`config.mk`:
```
export PLATFORM = ihp-sg13g2
export DESIGN_NAME = wb_conbus_rr
export DESIGN_NICKNAME = d
export VERILOG_FILES = /design/src/rtl/wb_pkg.sv /design/src/rtl/wb_rr_arbiter.sv /design/src/rtl/wb_conbus_rr.sv
export SDC_FILE = /design/constraint.sdc
export NUM_CORES = 1
export LEC_CHECK = 0
export ABC_CLOCK_PERIOD_IN_PS = 2900
export BUFFER_PORTS_ARGS = -buffer_cell sg13g2_buf_2
export CAP_MARGIN = 20
export CORE_MARGIN = 18
export CORE_UTILIZATION = 41
export DETAILED_ROUTE_END_ITERATION = 6
export HOLD_SLACK_MARGIN = 0.06
export PLACE_DENSITY = 0.88
export REMOVE_ABC_BUFFERS = 1
export SYNTH_ARGS = -nofsm -noshare
export SYNTH_HDL_FRONTEND = slang
export SYNTH_SLANG_ARGS = --single-unit
```
`constraint.sdc`:
```
create_clock -name sys_clk -period 2.9 [get_ports sys_clk]
set_input_delay 0.29 -clock sys_clk [delete_from_list [all_inputs] [get_ports sys_clk]]
set_output_delay 0.29 -clock sys_clk [all_outputs]
set_load 0.05 [all_outputs]
```
`src/rtl/wb_pkg.sv`:
```
// Shared types and helpers for the round-robin Wishbone interconnect.
package wb_pkg;

  localparam int WB_DW = 32;
  localparam int WB_AW = 30;

  typedef enum logic {
    ST_IDLE,
    ST_OWNED
  } bus_state_t;

  // Width needed to hold indices 0..value-1; never returns less than 1.
  function automatic int clog2(input int value);
    int w;
    w = 1;
    while ((1 << w) < value) w++;
    return w;
  endfunction

endpackage

```
`src/rtl/wb_rr_arbiter.sv`:
```
// Combinational round-robin pick: first requester after last_gnt, wrapping.
module wb_rr_arbiter
  import wb_pkg::*;
#(
  parameter int NM = 2,
  parameter int GW = clog2(NM)
) (
  input  logic [NM-1:0] req,
  input  logic [GW-1:0] last_gnt,
  output logic [GW-1:0] next_gnt,
  output logic          valid
);

  always_comb begin
    next_gnt = last_gnt;
    valid    = 1'b0;
    for (int i = 1; i <= NM; i++) begin
      for (int j = 0; j < NM; j++) begin
        if (!valid && req[j] && (j == (int'(last_gnt) + i) % NM)) begin
          valid    = 1'b1;
          next_gnt = GW'(j);
        end
      end
    end
  end

endmodule

```
`src/rtl/wb_conbus_rr.sv`:
```
// Shared-bus Wishbone interconnect: NM masters, NS slaves, round-robin
// ownership per cycle, address-decoded slave select, unmapped/timeout errors.
//   state    | meaning
//   ST_IDLE  | no owner; arbitrate among m_cyc, all strobes/acks low
//   ST_OWNED | master gnt owns the bus until it drops m_cyc
module wb_conbus_rr
  import wb_pkg::*;
#(
  parameter int NM       = 2,
  parameter int NS       = 2,
  parameter int AW       = WB_AW,
  parameter int DW       = WB_DW,
  parameter int DEC_BITS = 3,
  parameter int TIMEOUT  = 256
) (
  input  logic                   sys_clk,
  input  logic                   sys_rst_n,
  input  logic [NM*AW-1:0]       m_adr,
  input  logic [NM*DW-1:0]       m_dat_w,
  input  logic [NM*(DW/8)-1:0]   m_sel,
  input  logic [NM-1:0]          m_we,
  input  logic [NM-1:0]          m_cyc,
  input  logic [NM-1:0]          m_stb,
  output logic [DW-1:0]          m_dat_r,
  output logic [NM-1:0]          m_ack,
  output logic [NM-1:0]          m_err,
  output logic [AW-1:0]          s_adr,
  output logic [DW-1:0]          s_dat_w,
  output logic [DW/8-1:0]        s_sel,
  output logic                   s_we,
  output logic [NS-1:0]          s_cyc,
  output logic [NS-1:0]          s_stb,
  input  logic [NS*DW-1:0]       s_dat_r,
  input  logic [NS-1:0]          s_ack
);

  localparam int GW = clog2(NM);
  localparam int SW = DW / 8;
  localparam int CW = clog2(TIMEOUT + 1);

  bus_state_t          state_q, state_d;
  logic [GW-1:0]       gnt_q, gnt_d, arb_gnt;
  logic                arb_valid;
  logic [CW-1:0]       to_cnt_q;
  logic                err_q;

  logic [AW-1:0]       g_adr;
  logic [DW-1:0]       g_dat_w;
  logic [SW-1:0]       g_sel;
  logic                g_we, g_cyc, g_stb;
  logic [DEC_BITS-1:0] s_idx;
  logic                owned, mapped, act, stb_ok, to_fire;
  logic                slv_ack, ack_out, err_out;
  logic [DW-1:0]       slv_dat;

  wb_rr_arbiter #(.NM(NM), .GW(GW)) u_arb (
    .req      (m_cyc),
    .last_gnt (gnt_q),
    .next_gnt (arb_gnt),
    .valid    (arb_valid)
  );

  always_comb begin
    g_adr   = '0;
    g_dat_w = '0;
    g_sel   = '0;
    g_we    = 1'b0;
    g_cyc   = 1'b0;
    g_stb   = 1'b0;
    for (int i = 0; i < NM; i++) begin
      if (gnt_q == GW'(i)) begin
        g_adr   = m_adr[i*AW +: AW];
        g_dat_w = m_dat_w[i*DW +: DW];
        g_sel   = m_sel[i*SW +: SW];
        g_we    = m_we[i];
        g_cyc   = m_cyc[i];
        g_stb   = m_stb[i];
      end
    end
  end

  assign s_idx   = g_adr[AW-1 -: DEC_BITS];
  assign mapped  = (int'(s_idx) < NS);
  assign owned   = (state_q == ST_OWNED);
  assign act     = owned && g_cyc && g_stb;
  assign to_fire = (TIMEOUT != 0) && act && (int'(to_cnt_q) == TIMEOUT);
  // A cycle carrying an error response never also forwards a strobe or ack.
  assign stb_ok  = act && !to_fire && !err_q;
  assign ack_out = stb_ok && mapped && slv_ack;
  assign err_out = owned && g_cyc && (err_q || to_fire);

  always_comb begin
    slv_ack = 1'b0;
    slv_dat = '0;
    for (int k = 0; k < NS; k++) begin
      if (int'(s_idx) == k) begin
        slv_ack = s_ack[k];
        slv_dat = s_dat_r[k*DW +: DW];
      end
    end
  end

  always_comb begin
    s_cyc   = '0;
    s_stb   = '0;
    m_ack   = '0;
    m_err   = '0;
    s_adr   = owned ? g_adr   : '0;
    s_dat_w = owned ? g_dat_w : '0;
    s_sel   = owned ? g_sel   : '0;
    s_we    = owned && g_we;
    m_dat_r = (owned && mapped) ? slv_dat : '0;
    for (int k = 0; k < NS; k++) begin
      if (owned && mapped && int'(s_idx) == k) begin
        s_cyc[k] = g_cyc;
        s_stb[k] = stb_ok;
      end
    end
    for (int i = 0; i < NM; i++) begin
      if (gnt_q == GW'(i)) begin
        m_ack[i] = ack_out;
        m_err[i] = err_out;
      end
    end
  end

  always_comb begin
    state_d = state_q;
    gnt_d   = gnt_q;
    case (state_q)
      ST_IDLE: begin
        if (arb_valid) begin
          state_d = ST_OWNED;
          gnt_d   = arb_gnt;
        end
      end
      ST_OWNED: begin
        if (!g_cyc) state_d = ST_IDLE;
      end
      default: state_d = ST_IDLE;
    endcase
  end

  // gnt resets to NM-1 so the first scan after reset starts at master 0.
  always_ff @(posedge sys_clk or negedge sys_rst_n) begin
    if (!sys_rst_n) begin
      state_q  <= ST_IDLE;
      gnt_q    <= GW'(NM - 1);
      to_cnt_q <= '0;
      err_q    <= 1'b0;
    end else begin
      state_q <= state_d;
      gnt_q   <= gnt_d;
      err_q   <= act && !mapped && !err_q;
      if (!owned || !g_cyc || ack_out || err_out) begin
        to_cnt_q <= '0;
      end else if (g_stb && TIMEOUT != 0) begin
        to_cnt_q <= to_cnt_q + 1'b1;
      end
    end
  end

endmodule

```
# ---- Word-level counts from Yosys, hierarchy flattened
# Index checks and enable logic that the tools add are counted.
# Widths: inputs -> output; s select.
dict set report classes {
  add_sub_neg 3
  magnitude_cmp 1
  eq_ne 4
  n_mux 35
  n_bitwise 3
  reduce_logical 39
}
# cell n
set op_table {}
lappend op_table {{$mux 32} 5}
lappend op_table {{$logic_not 32->1} 2}
lappend op_table {{$mux 30} 2}
lappend op_table {{$mux 1} 23}
lappend op_table {{$logic_and 1x1->1} 21}
lappend op_table {{$mux 9} 2}
lappend op_table {{$add 9x1->9 const B} 1}
lappend op_table {{$eq 9x9->1 const B} 1}
lappend op_table {{$logic_not 1->1} 8}
lappend op_table {{$mux 4} 2}
lappend op_table {{$eq 2x2->1 const A} 2}
lappend op_table {{$logic_or 1x1->1} 4}
lappend op_table {{$reduce_bool 4->1} 1}
lappend op_table {{$eq 3x2->1 const B} 1}
lappend op_table {{$logic_not 3->1} 1}
lappend op_table {{$lt 3x2->1 const B} 1}
lappend op_table {{$reduce_and 3->1} 1}
lappend op_table {{$add 1x1->1 const B} 2}
lappend op_table {{$and 1x1->1 const A} 2}
lappend op_table {{$pmux 1 s2} 1}
lappend op_table {{$reduce_bool 2->1} 1}
lappend op_table {{$not 1->1} 1}
dict set report totals {
  reg_bits 12
  inputBits 206
  wordCells 89
}

# ---- Depth between registers and ports, before layout
# Gate-level depths: netlist (run 1).
dict set report depth {
  ltp_word 19
  mapped_depth 8
  ltp_nobuf 4
}

# ---- Hierarchy
# A second synthesis (run 1) with hierarchy kept.
dict set report hier_totals {
  hier_cells 346
  hier_area_um2 4282.0
}
# mod instances cells_per_inst area_per_inst_um2 seq_area_each_um2
set by_module_without_submodules {}
lappend by_module_without_submodules {wb_conbus_rr 1 343 4249.3 587.9}
lappend by_module_without_submodules {wb_rr_arbiter 1 3 32.7 0.0}

# ---- Least setup slack after synthesis (run 1)
# OpenSTA, ideal clock, no wires.
dict set report synth_path {
  kind {input -> output}
  startpoint {input m_adr[29]}
  endpoint {output m_dat_r[10]}
  arrival_time_ps 1199
  required_ps 2610
  path_slack_ps 1411
  path_stages 7
  n_path_buf 3
  path_cell_list {nor2_1 -> a21o_2 -> buf_8 -> nand3_1 -> buf_4 -> buf_4 -> o21ai_1}
}
dict set report synth_between {
  elab_chain_cells 5
  word_cells_on_any_way 8
  classes_between {order compare (1); eq/ne (1); mux (4); reduce/logical (2)}
}
# item line_no
set synth_rtl {}
lappend synth_rtl {{start: declaration} wb_conbus_rr.sv:18} ;# input logic [NM*AW-1:0] m_adr,
lappend synth_rtl {{$mux 30 (*)} wb_conbus_rr.sv:71} ;# if (gnt_q == GW'(i)) begin
lappend synth_rtl {{branches (longest 3 deep; another with $lt 3x2->1)} -}
lappend synth_rtl {{$mux 32 (*)} wb_conbus_rr.sv:112} ;# m_dat_r = (owned && mapped) ? slv_dat : '0;
lappend synth_rtl {{end: declaration} wb_conbus_rr.sv:24} ;# output logic [DW-1:0] m_dat_r,
# Mark *: on every way between the ends.

# ---- Final worst setup path (run 1)
dict set report layout_path {
  startpoint {register gnt_q}
  endpoint {output m_dat_r[12]}
}
dict set report layout_between {
  elab_chain_cells 5
  word_cells_on_any_way 8
  classes_between {order compare (1); eq/ne (1); mux (4); reduce/logical (2)}
}
# item line_no
set layout_rtl {}
lappend layout_rtl {{start: declaration} wb_conbus_rr.sv:42} ;# logic [GW-1:0] gnt_q, gnt_d, arb_gnt;
lappend layout_rtl {{start signal: assignment} wb_conbus_rr.sv:148} ;# gnt_q <= GW'(NM - 1);
lappend layout_rtl {{start signal: assignment} wb_conbus_rr.sv:153} ;# gnt_q <= gnt_d;
lappend layout_rtl {{$mux 30 (*)} wb_conbus_rr.sv:71}
lappend layout_rtl {{branches (longest 3 deep; another with $lt 3x2->1)} -}
lappend layout_rtl {{$mux 32 (*)} wb_conbus_rr.sv:112}
# Marked as above.

==> flow_metrics.env, run 1 <==
export IMPL_status="completed"
export IMPL_drv_fanout=0
export IMPL_top_layer="Metal5"
export IMPL_finalHoldViolCount=0
export IMPL_multi_input_area_mm2=0.00317
export IMPL_cts_htree_levels=1
export IMPL_grt_ovfl_total=0
export IMPL_startpoint="gnt_q$_DFFE_PN1P_"
export IMPL_cts_tree="done"
export IMPL_drt_iter0_markers=360
export IMPL_io_pins=313
export IMPL_final_setup_viol_count=0
export IMPL_final_core_util_pct=68.7
export IMPL_vias=4207
export IMPL_clkSinkCount=12
export IMPL_required_ps=2610
export IMPL_reg2regPathDepth=7
export IMPL_die_x_um=140
export IMPL_fp_row_count=27
export IMPL_synth_top_cell_area_share_pct=14.0
export IMPL_endpoint="m_dat_r[12]"
export IMPL_fin_total_pwr_mw=2.27
export IMPL_wl_metal2_um=11500
export IMPL_start_kind="flip-flop"
export IMPL_fin_area_mm2=0.00723
export IMPL_avgViaCountPerCell=5.58
export IMPL_grt_max_degree=9
export IMPL_numCtsBuffers=3
export IMPL_timing_rr_end="to_cnt_q[7]$_DFFE_PN0P_"
export IMPL_synthTopCellsByArea="a21oi_1 14%, nand2b_1 14%, dfrbpq_1 13%, nand2_1 12%, nand4_1 8.6%"
export IMPL_finalMaxSlewViolations=0
export IMPL_wl_metal3_um=7740
export IMPL_antennaDiodeCount=0
export IMPL_syn_avg_cell_area_um2=10.4
export IMPL_routed_wl_metal4_um=1190
export IMPL_worst_pin_slew_ps=316
export IMPL_vdd_ir_drop_max_mv=7.63
export IMPL_hp_class="in2async"
export IMPL_grt_pass1_vias=3982
export IMPL_die_y_um=140
export IMPL_cts_repair_resized=0
export IMPL_hold_ws_ps=328
export IMPL_rsz0062_at_grt="no"
export IMPL_drc=0
export IMPL_nWellTaps=0
export IMPL_period_share_pct=72.1
export IMPL_post_cts_repair_setup_buffers=0
export IMPL_fin_skew_ps=0.644
export IMPL_clock_path_buffers=2
export IMPL_grt_pass1_wl_um=29300
export IMPL_finalCriticalPeriod_ps=2090
export IMPL_yosysWarnings=1
export IMPL_clk_pin_slew_ps=40
export IMPL_nNetsFinal=962
export IMPL_p_leak_nw=255
export IMPL_dpl_cell_area_mm2=0.00719
export IMPL_dpl_hpwl_um=18400
export IMPL_track_usage_pct=13.5
export IMPL_powerDensity_mw_per_mm2=314
export IMPL_core_area_mm2=0.0105
export IMPL_cp_arrival_ps=1800
export IMPL_fill_cells=578
export IMPL_synth_commonest_cells="72 x nand2_1, 68 x a21oi_1, 68 x nand2b_1, 35 x nand4_1"
export IMPL_totalWireLength_um=20400
export IMPL_wl_per_cell_um=27.1
export IMPL_critPathMaxFanout=8
export IMPL_drive_gt1_share_pct=43.8
export IMPL_slew_headroom_pct=87.4
export IMPL_post_synth_top_count_cell="nand2_1"
export IMPL_timing_max_cap_violations=0
export IMPL_yosysUniqueCellTypes=34
export IMPL_r2r_slack_ps=1380
export IMPL_synth_seq_area_share_pct=13.3
export IMPL_ys_ff_latch=12
export IMPL_postCtsHoldBufs=0
export IMPL_max_freq_mhz=478
export IMPL_synth_area_mm2=0.00442
export IMPL_synth_ff_type="dfrbpq_1"
export IMPL_r2r_start="gnt_q$_DFFE_PN1P_"
export IMPL_tns_ps=0
export IMPL_area_growth_syn_to_layout_pct=63.8
export IMPL_drtAntennaViolNets=0
export IMPL_antenna_found_initial=0
export IMPL_synth_top_area_cell="a21oi_1"
export IMPL_clockRootBuffer="buf_4"
export IMPL_gp_congestion=0.652
export IMPL_port_buffers=312
export IMPL_regArea_um2=588
export IMPL_first_pass_iters=5
export IMPL_syn_inst=426
export IMPL_end_kind="output port"
export IMPL_fp_dieArea_mm2=0.0195
export IMPL_insertion_delay_ps=170
export IMPL_critPathKind="reg2out"
export IMPL_initial_core_util_pct=41.9
-- how the worst min path moves through the flow --
| stage | startpoint | to | slack [ps] | cells past startpoint |
|---|---|---|---|---|
| finish | sys_rst_n | to_cnt_q[4]$_DFFE_PN0P_ | 330 | 1 |
| global route | sys_rst_n | to_cnt_q[4]$_DFFE_PN0P_ | 330 | 1 |
| CTS | sys_rst_n | to_cnt_q[4]$_DFFE_PN0P_ | 330 | 1 |
| detailed placement | to_cnt_q[8]$_DFFE_PN0P_ | to_cnt_q[8]$_DFFE_PN0P_ | 330 | 2 |
| global placement | to_cnt_q[8]$_DFFE_PN0P_ | to_cnt_q[8]$_DFFE_PN0P_ | 330 | 2 |
| floorplan | to_cnt_q[8]$_DFFE_PN0P_ | to_cnt_q[8]$_DFFE_PN0P_ | 310 | 2 |
-- cell families (layout without fill, tap and decap cells) --
logic type / Yosys count / count (layout) / share of synthesized area (%)
simple gates: 217 / 217 / 45.0
compound gates: 109 / 109 / 23.1
buf+inv: 78 / 406 / 15.0
flops: 12 / 12 / 13.3
xor+xnor: 7 / 7 / 2.30
mux: 3 / 3 / 1.31
-- registers in the layout, indices dropped and copies added (netlist names) --
register,cells
owned,1
to_cnt_q,9
gnt_q,1
err_q,1
-- final cells by class --
class                   count  share of cell area [%]
repair buffers            368                    44.8
flip-flops and latches     12                    8.13
clock buffers               3                   0.602
multi-input cells         336                    43.8
inverters                  35                    2.71
-- worst max-delay path: stages (launching register included) --
cell and delay, ps:
dfrbpq_1 250, buf_1 180, mux2_2 240, inv_4 50, buf_1 150, buf_1 180
buf_1 190, nand4_1 150, o21ai_1 70, buf_2 180
-- cells in the final DEF (no fill, tap or decap), types with 8 or more instances in the layout --
master and count:
a21oi_1 68, buf_1 56, buf_2 312, dfrbpq_1 12, inv_1 34, nand2_1 72
nand2b_1 68, nand4_1 35, nor2_1 10, nor3_2 8, o21ai_1 34
-- where the power goes --
part           internal [mW]  total, mW  switching [mW]
sequential             0.250      0.269          0.0187
clock                 0.0381     0.0725          0.0343
combinational          0.623       1.93            1.31
-- layer usage --
metal   GRT usage (%)  up-vias
Metal2           36.9     1921
Metal1              -     2091
Metal4          0.576        2
Metal5              0        -
Metal3           18.9      193
-- stage by stage --
step                      setup slack (ps)  instances
after detailed placement              1040        751
after global routing                   684        754
after floorplan                       -695        383
final                                  809        754
after global placement                1130        751
after CTS                              836        754
(Power assumes the default switching activity.)
==> run 2, diff against run 1 <==
ABC_AREA = 1   (was unset)
ABC_CLOCK_PERIOD_IN_PS = 2100   (was 2900)
CORE_UTILIZATION = 36   (was 41)
PLACE_DENSITY = 0.82   (was 0.88)
clock period = 2.1 ns   (was 2.9 ns; I/O delays follow)
==> flow_metrics.env, run 2 <==
export IMPL_status="completed"
export IMPL_slowest_delay_ps=320
export IMPL_rsz0062_at_grt="no"
export IMPL_wl_per_cell_um=26.9
export IMPL_worst_pin_slew_ps=218
export IMPL_fin_skew_ps=2.82
export IMPL_max_freq_mhz=529
export IMPL_timing_max_cap_violations=0
export IMPL_antenna_found_initial=0
export IMPL_avgViaCountPerCell=5.26
export IMPL_worst_path_max_delay_cell="dfrbpq_1"
export IMPL_largest_register_ffs=9
export IMPL_drive_gt1_share_pct=45.2
export IMPL_slew_headroom_pct=91.3
export IMPL_totalWireLength_um=20200
export IMPL_numCtsBuffers=3
export IMPL_antennaDiodeCount=0
export IMPL_synthTopCellsByArea="o21ai_1 23%, a21oi_1 15%, dfrbpq_1 15%, inv_1 15%, nand2_1 9.4%"
export IMPL_crit_chain="buf_2 > buf_1 > buf_1 > buf_1 > buf_1 > o21ai_1 > a21oi_1 > buf_2"
export IMPL_layout_common_cells="314 x buf_2, 105 x inv_1, 99 x o21ai_1"
export IMPL_critPathMaxFanout=8
export IMPL_clockRootBuffer="buf_4"
export IMPL_synth_area_mm2=0.00393
export IMPL_grt_pass1_wl_um=28300
export IMPL_die_x_um=141
export IMPL_nNetsFinal=958
export IMPL_path_buf_inv=6
export IMPL_post_cts_repair_setup_buffers=0
export IMPL_initial_core_util_pct=37.0
export IMPL_synth_seq_area_share_pct=14.9
export IMPL_postCtsHoldBufs=0
export IMPL_finalHoldViolCount=0
export IMPL_fp_row_count=27
export IMPL_clock_path_buffers=2
export IMPL_hold_start="m_cyc[1]"
export IMPL_grt_ovfl_total=0
export IMPL_port_buffers=312
export IMPL_core_area_mm2=0.0106
export IMPL_clk_pin_slew_ps=40
export IMPL_end_kind="output port"
export IMPL_yosysUniqueCellTypes=28
export IMPL_vdd_ir_drop_max_mv=11.9
export IMPL_syn_avg_cell_area_um2=9.28
export IMPL_finalCriticalPeriod_ps=1890
export IMPL_hp_class="in2reg"
export IMPL_grt_pass1_vias=3825
export IMPL_cts_tree="done"
export IMPL_tns_ps=0
export IMPL_track_usage_pct=13.1
export IMPL_path_depth=8
export IMPL_final_setup_viol_count=0
export IMPL_start_kind="flip-flop"
export IMPL_min_path_cells=2
export IMPL_die_y_um=141
export IMPL_hold_end="gnt_q$_DFFE_PN1P_"
export IMPL_drc=0
export IMPL_required_ps=1890
export IMPL_synth_commonest_cells="105 x inv_1, 99 x o21ai_1, 67 x a21oi_1, 51 x nand2_1, 22 x buf_1"
export IMPL_largest_register="to_cnt_q"
export IMPL_r2r_slack_ps=660
export IMPL_final_common_cell="buf_2"
export IMPL_first_pass_iters=4
export IMPL_critPathKind="reg2out"
export IMPL_p_leak_nw=286
export IMPL_synth_top_cell_area_share_pct=22.8
export IMPL_grt_max_degree=9
export IMPL_powerDensity_mw_per_mm2=554
export IMPL_dpl_hpwl_um=18500
export IMPL_synth_ff_type="dfrbpq_1"
export IMPL_fp_dieArea_mm2=0.0197
export IMPL_period_share_pct=90.1
export IMPL_clkSinkCount=12
export IMPL_area_growth_syn_to_layout_pct=73.7
export IMPL_r2r_start="gnt_q$_DFFE_PN1P_"
export IMPL_final_core_util_pct=64.3
export IMPL_ys_ff_latch=12
export IMPL_reg2regPathDepth=10
export IMPL_vias=3945
export IMPL_gp_congestion=0.669
export IMPL_drtAntennaViolNets=0
export IMPL_drt_iter0_markers=309
export IMPL_drv_fanout=0
export IMPL_syn_inst=424
export IMPL_synth_top_area_cell="o21ai_1"
export IMPL_cp_arrival_ps=1680
export IMPL_yosysWarnings=1
export IMPL_finalMaxSlewViolations=0
export IMPL_post_synth_top_count_cell="inv_1"
export IMPL_timing_rr_end="to_cnt_q[7]$_DFFE_PN0P_"
export IMPL_insertion_delay_ps=170
export IMPL_fill_cells=602
export IMPL_nWellTaps=0
export IMPL_path_delay_family="buffers and inverters"
export IMPL_cts_htree_levels=1
export IMPL_cts_repair_resized=0
export IMPL_io_pins=313
export IMPL_crit_top_cell="buf_1"
run 2: how the worst max path moves through the flow:
stage	startpoint	end	slack, ps
after global placement	gnt_q$_DFFE_PN1P_	s_dat_w[12]	470
after floorplan	gnt_q$_DFFE_PN1P_	m_dat_r[0]	-1250
after global routing	gnt_q$_DFFE_PN1P_	s_adr[23]	50
final	gnt_q$_DFFE_PN1P_	s_adr[23]	210
after CTS	gnt_q$_DFFE_PN1P_	s_sel[2]	230
after detailed placement	gnt_q$_DFFE_PN1P_	s_adr[23]	420
run 2: worst reg2reg max path, stage by stage, from the launching register on:
cell and delay [ps]:
dfrbpq_1 320, buf_2 150, buf_1 140, nand2_1 70, nand2_1 70, nand2_2 80
inv_1 40, nand3_1 180, nor2_2 140, inv_4 70, nor2_2 60
run 2: logic make-up after synthesis:
family | Yosys count | share of synthesized area, %
buffers and inverters | 138 | 22.5
muxes | 2 | 0.923
DFF | 12 | 14.9
and+or+nand+nor | 100 | 21.3
AOI/OAI and AO/OA | 168 | 38.9
xor gates and xnor gates | 4 | 1.48
run 2: layout make-up:
class / count / area [µm²] / share of cell area, %
inverter: 109 / 615 / 9.00
sequential: 12 / 588 / 8.61
timing repair buffer: 352 / 3120 / 45.7
clock buffer: 3 / 43.5 / 0.637
multi-input combinational: 274 / 2460 / 36.0
run 2: metal layers:
metal   wire length (µm)  share of wire, %  track usage [%]  vias to the layer above
Metal4               873               4.3            0.142                        4
Metal3              9220                46             21.3                      147
Metal2             10100                50             32.5                     1806
Metal1                 -                 -                -                     1988
Metal5                20             0.099                0                        -
run 2: stage by stage:
stage	power, mW	instances	area, µm²	hold slack, ps	setup WS (ps)
floorplan	2.63	395	3660	275	-1250
global placement	3.61	747	6790	302	473
detailed placement	3.66	747	6790	321	424
CTS	3.76	750	6830	211	226
global route	3.99	750	6830	213	52.6
finish	3.78	750	6830	210	209
run 2: where the power goes:
group	internal [mW]	switching [mW]	total, mW
sequential	0.355	0.0279	0.383
combinational	0.867	2.43	3.30
clock	0.0525	0.0462	0.0989
==> run 3, diff against run 2 <==
ABC_AREA = unset   (was 1)
CORE_UTILIZATION = 38   (was 36)
==> flow_metrics.env, run 3 (same netlist as run 1, synthesis figures left out) <==
export IMPL_r2r_slack_ps=730
export IMPL_postCtsHoldBufs=0
export IMPL_finalCriticalPeriod_ps=1840
export IMPL_worst_path_max_delay_cell="dfrbpq_1"
export IMPL_p_leak_nw=304
export IMPL_seq_power_share_pct=12.1
export IMPL_hp_class="in2reg"
export IMPL_period_share_pct=87.8
export IMPL_fin_total_pwr_mw=3.13
export IMPL_max_freq_mhz=542
export IMPL_p_sw_mw=1.88
export IMPL_crit_chain="nor3_2 > a21o_2 > buf_1 > buf_1 > buf_1 > nand4_1 > o21ai_1 > buf_2"
export IMPL_final_setup_viol_count=0
export IMPL_fin_skew_ps=1.13
export IMPL_instances_no_fill=754
export IMPL_min_path_cells=3
export IMPL_rsz0062_at_grt="no"
export IMPL_port_buffers=312
export IMPL_p_sw_share_pct=59.9
export IMPL_largest_register="to_cnt_q"
export IMPL_cts_htree_levels=1
export IMPL_hold_start="m_cyc[1]"
export IMPL_dp_cells=751
export IMPL_avgViaCountPerCell=5.65
export IMPL_vias=4257
export IMPL_track_usage_pct=12.6
export IMPL_critPathMaxFanout=8
export IMPL_grt_ovfl_total=0
export IMPL_end_kind="output port"
export IMPL_required_ps=1890
export IMPL_initial_core_util_pct=38.8
export IMPL_clkSinkCount=12
export IMPL_start_kind="flip-flop"
export IMPL_power_share_combinational_pct=84.7
export IMPL_wl_metal3_um=8180
export IMPL_finalMaxSlewViolations=0
export IMPL_worst_pin_slew_ps=305
export IMPL_antennaDiodeCount=0
export IMPL_insertion_delay_ps=170
export IMPL_area_growth_syn_to_layout_pct=63.8
export IMPL_die_y_um=144
export IMPL_hold_end="owned$_DFF_PN0_"
export IMPL_timing_rr_end="to_cnt_q[4]$_DFFE_PN0P_"
export IMPL_cts_repair_resized=0
export IMPL_core_area_mm2=0.0114
export IMPL_die_x_um=144
export IMPL_routed_wl_metal4_um=1100
export IMPL_largest_register_ffs=9
export IMPL_power_internal_mw=1.25
export IMPL_slowest_delay_ps=270
export IMPL_status="completed"
export IMPL_drt_iter0_markers=247
export IMPL_nWellTaps=0
export IMPL_slew_headroom_pct=87.8
export IMPL_nNetsFinal=962
export IMPL_final_common_cell="buf_2"
export IMPL_clkPwrFrac_pct=3.2
export IMPL_wl_per_cell_um=27.2
export IMPL_cts_tree="done"
export IMPL_gp_congestion=0.677
export IMPL_clock_path_buffers=2
export IMPL_final_core_util_pct=63.6
export IMPL_powerDensity_mw_per_mm2=433
export IMPL_layout_common_cells="313 x buf_2, 72 x nand2_1, 68 x nand2b_1, 68 x a21oi_1, 55 x buf_1"
export IMPL_fill_cells=672
export IMPL_drv_fanout=0
export IMPL_totalWireLength_um=20500
export IMPL_wl_metal2_um=11200
export IMPL_numCtsBuffers=3
export IMPL_crit_top_cell="buf_1"
export IMPL_grt_pass1_wl_um=28800
export IMPL_drtAntennaViolNets=0
export IMPL_io_pins=313
export IMPL_dpl_hpwl_um=18400
export IMPL_clk_pin_slew_ps=40
export IMPL_drive_gt1_share_pct=43.9
export IMPL_reg2regPathDepth=5
export IMPL_finalHoldViolCount=0
export IMPL_grt_max_degree=9
export IMPL_r2r_start="gnt_q$_DFFE_PN1P_"
export IMPL_clockRootBuffer="buf_4"
export IMPL_cp_arrival_ps=1630
export IMPL_fp_row_count=28
export IMPL_post_cts_repair_setup_buffers=0
export IMPL_antenna_found_initial=0
export IMPL_tns_ps=0
export IMPL_fp_dieArea_mm2=0.0207
export IMPL_drc=0
export IMPL_grt_pass1_vias=3980
export IMPL_critPathKind="reg2out"
export IMPL_timing_max_cap_violations=0
export IMPL_first_pass_iters=5
export IMPL_vdd_ir_drop_max_mv=9.18
run 3: power by group through the flow:
stage | Sequential [mW] | Clock, mW | Combinational, mW
final | 0.380 | 0.0990 | 2.65
after global routing | 0.384 | 0.106 | 2.81
after CTS | 0.380 | 0.0996 | 2.64
after detailed placement | 0.384 | 0 | 2.63
after global placement | 0.381 | 0 | 2.58
after floorplan | 0.509 | 0 | 1.80
run 3: routing by layer:
| layer | GRT usage (%) | vias up | part of all wire, % |
|---|---|---|---|
| Metal3 | 18.6 | 218 | 40 |
| Metal5 | 0 | - | 0 |
| Metal1 | - | 2096 | - |
| Metal2 | 33.5 | 1943 | 55 |
| Metal4 | 0 | 0 | 5.4 |
run 3: per-stage QoR:
step	hold WS, ps	setup WS [ps]	area, µm²
3_5_place_dp	343	450	7190
4_1_cts	232	251	7230
2_1_floorplan	306	-1420	3950
3_3_place_gp	332	547	7190
5_1_grt	239	107	7230
6_report	237	256	7230
run 3: worst max-delay path: cells and delay by family, from the launching register on:
kind                   cells  cell delay, ps
buffers and inverters      4             680
AOI/OAI and AO/OA          2             220
and+or+nand+nor            2             290
DFF                        1             270
run 3: final cells by class:
cell class,instances,area (µm²),area share [%]
Clock buffer,3,43.5,0.602
Multi-Input combinational cell,336,3170,43.8
Sequential cell,12,588,8.13
Timing Repair Buffer,368,3240,44.8
Inverter,35,196,2.71
run 3: worst max path at each step:
| stage | endpoint | slack (ps) | start | cells past startpoint |
|---|---|---|---|---|
| 3_5_place_dp | m_dat_r[27] | 450 | gnt_q$_DFFE_PN1P_ | 7 |
| 2_1_floorplan | m_dat_r[0] | -1420 | gnt_q$_DFFE_PN1P_ | 3 |
| 4_1_cts | m_dat_r[27] | 250 | gnt_q$_DFFE_PN1P_ | 7 |
| 6_report | m_dat_r[1] | 260 | gnt_q$_DFFE_PN1P_ | 8 |
| 5_1_grt | m_dat_r[27] | 110 | gnt_q$_DFFE_PN1P_ | 7 |
| 3_3_place_gp | m_dat_r[10] | 550 | m_adr[29] | 8 |
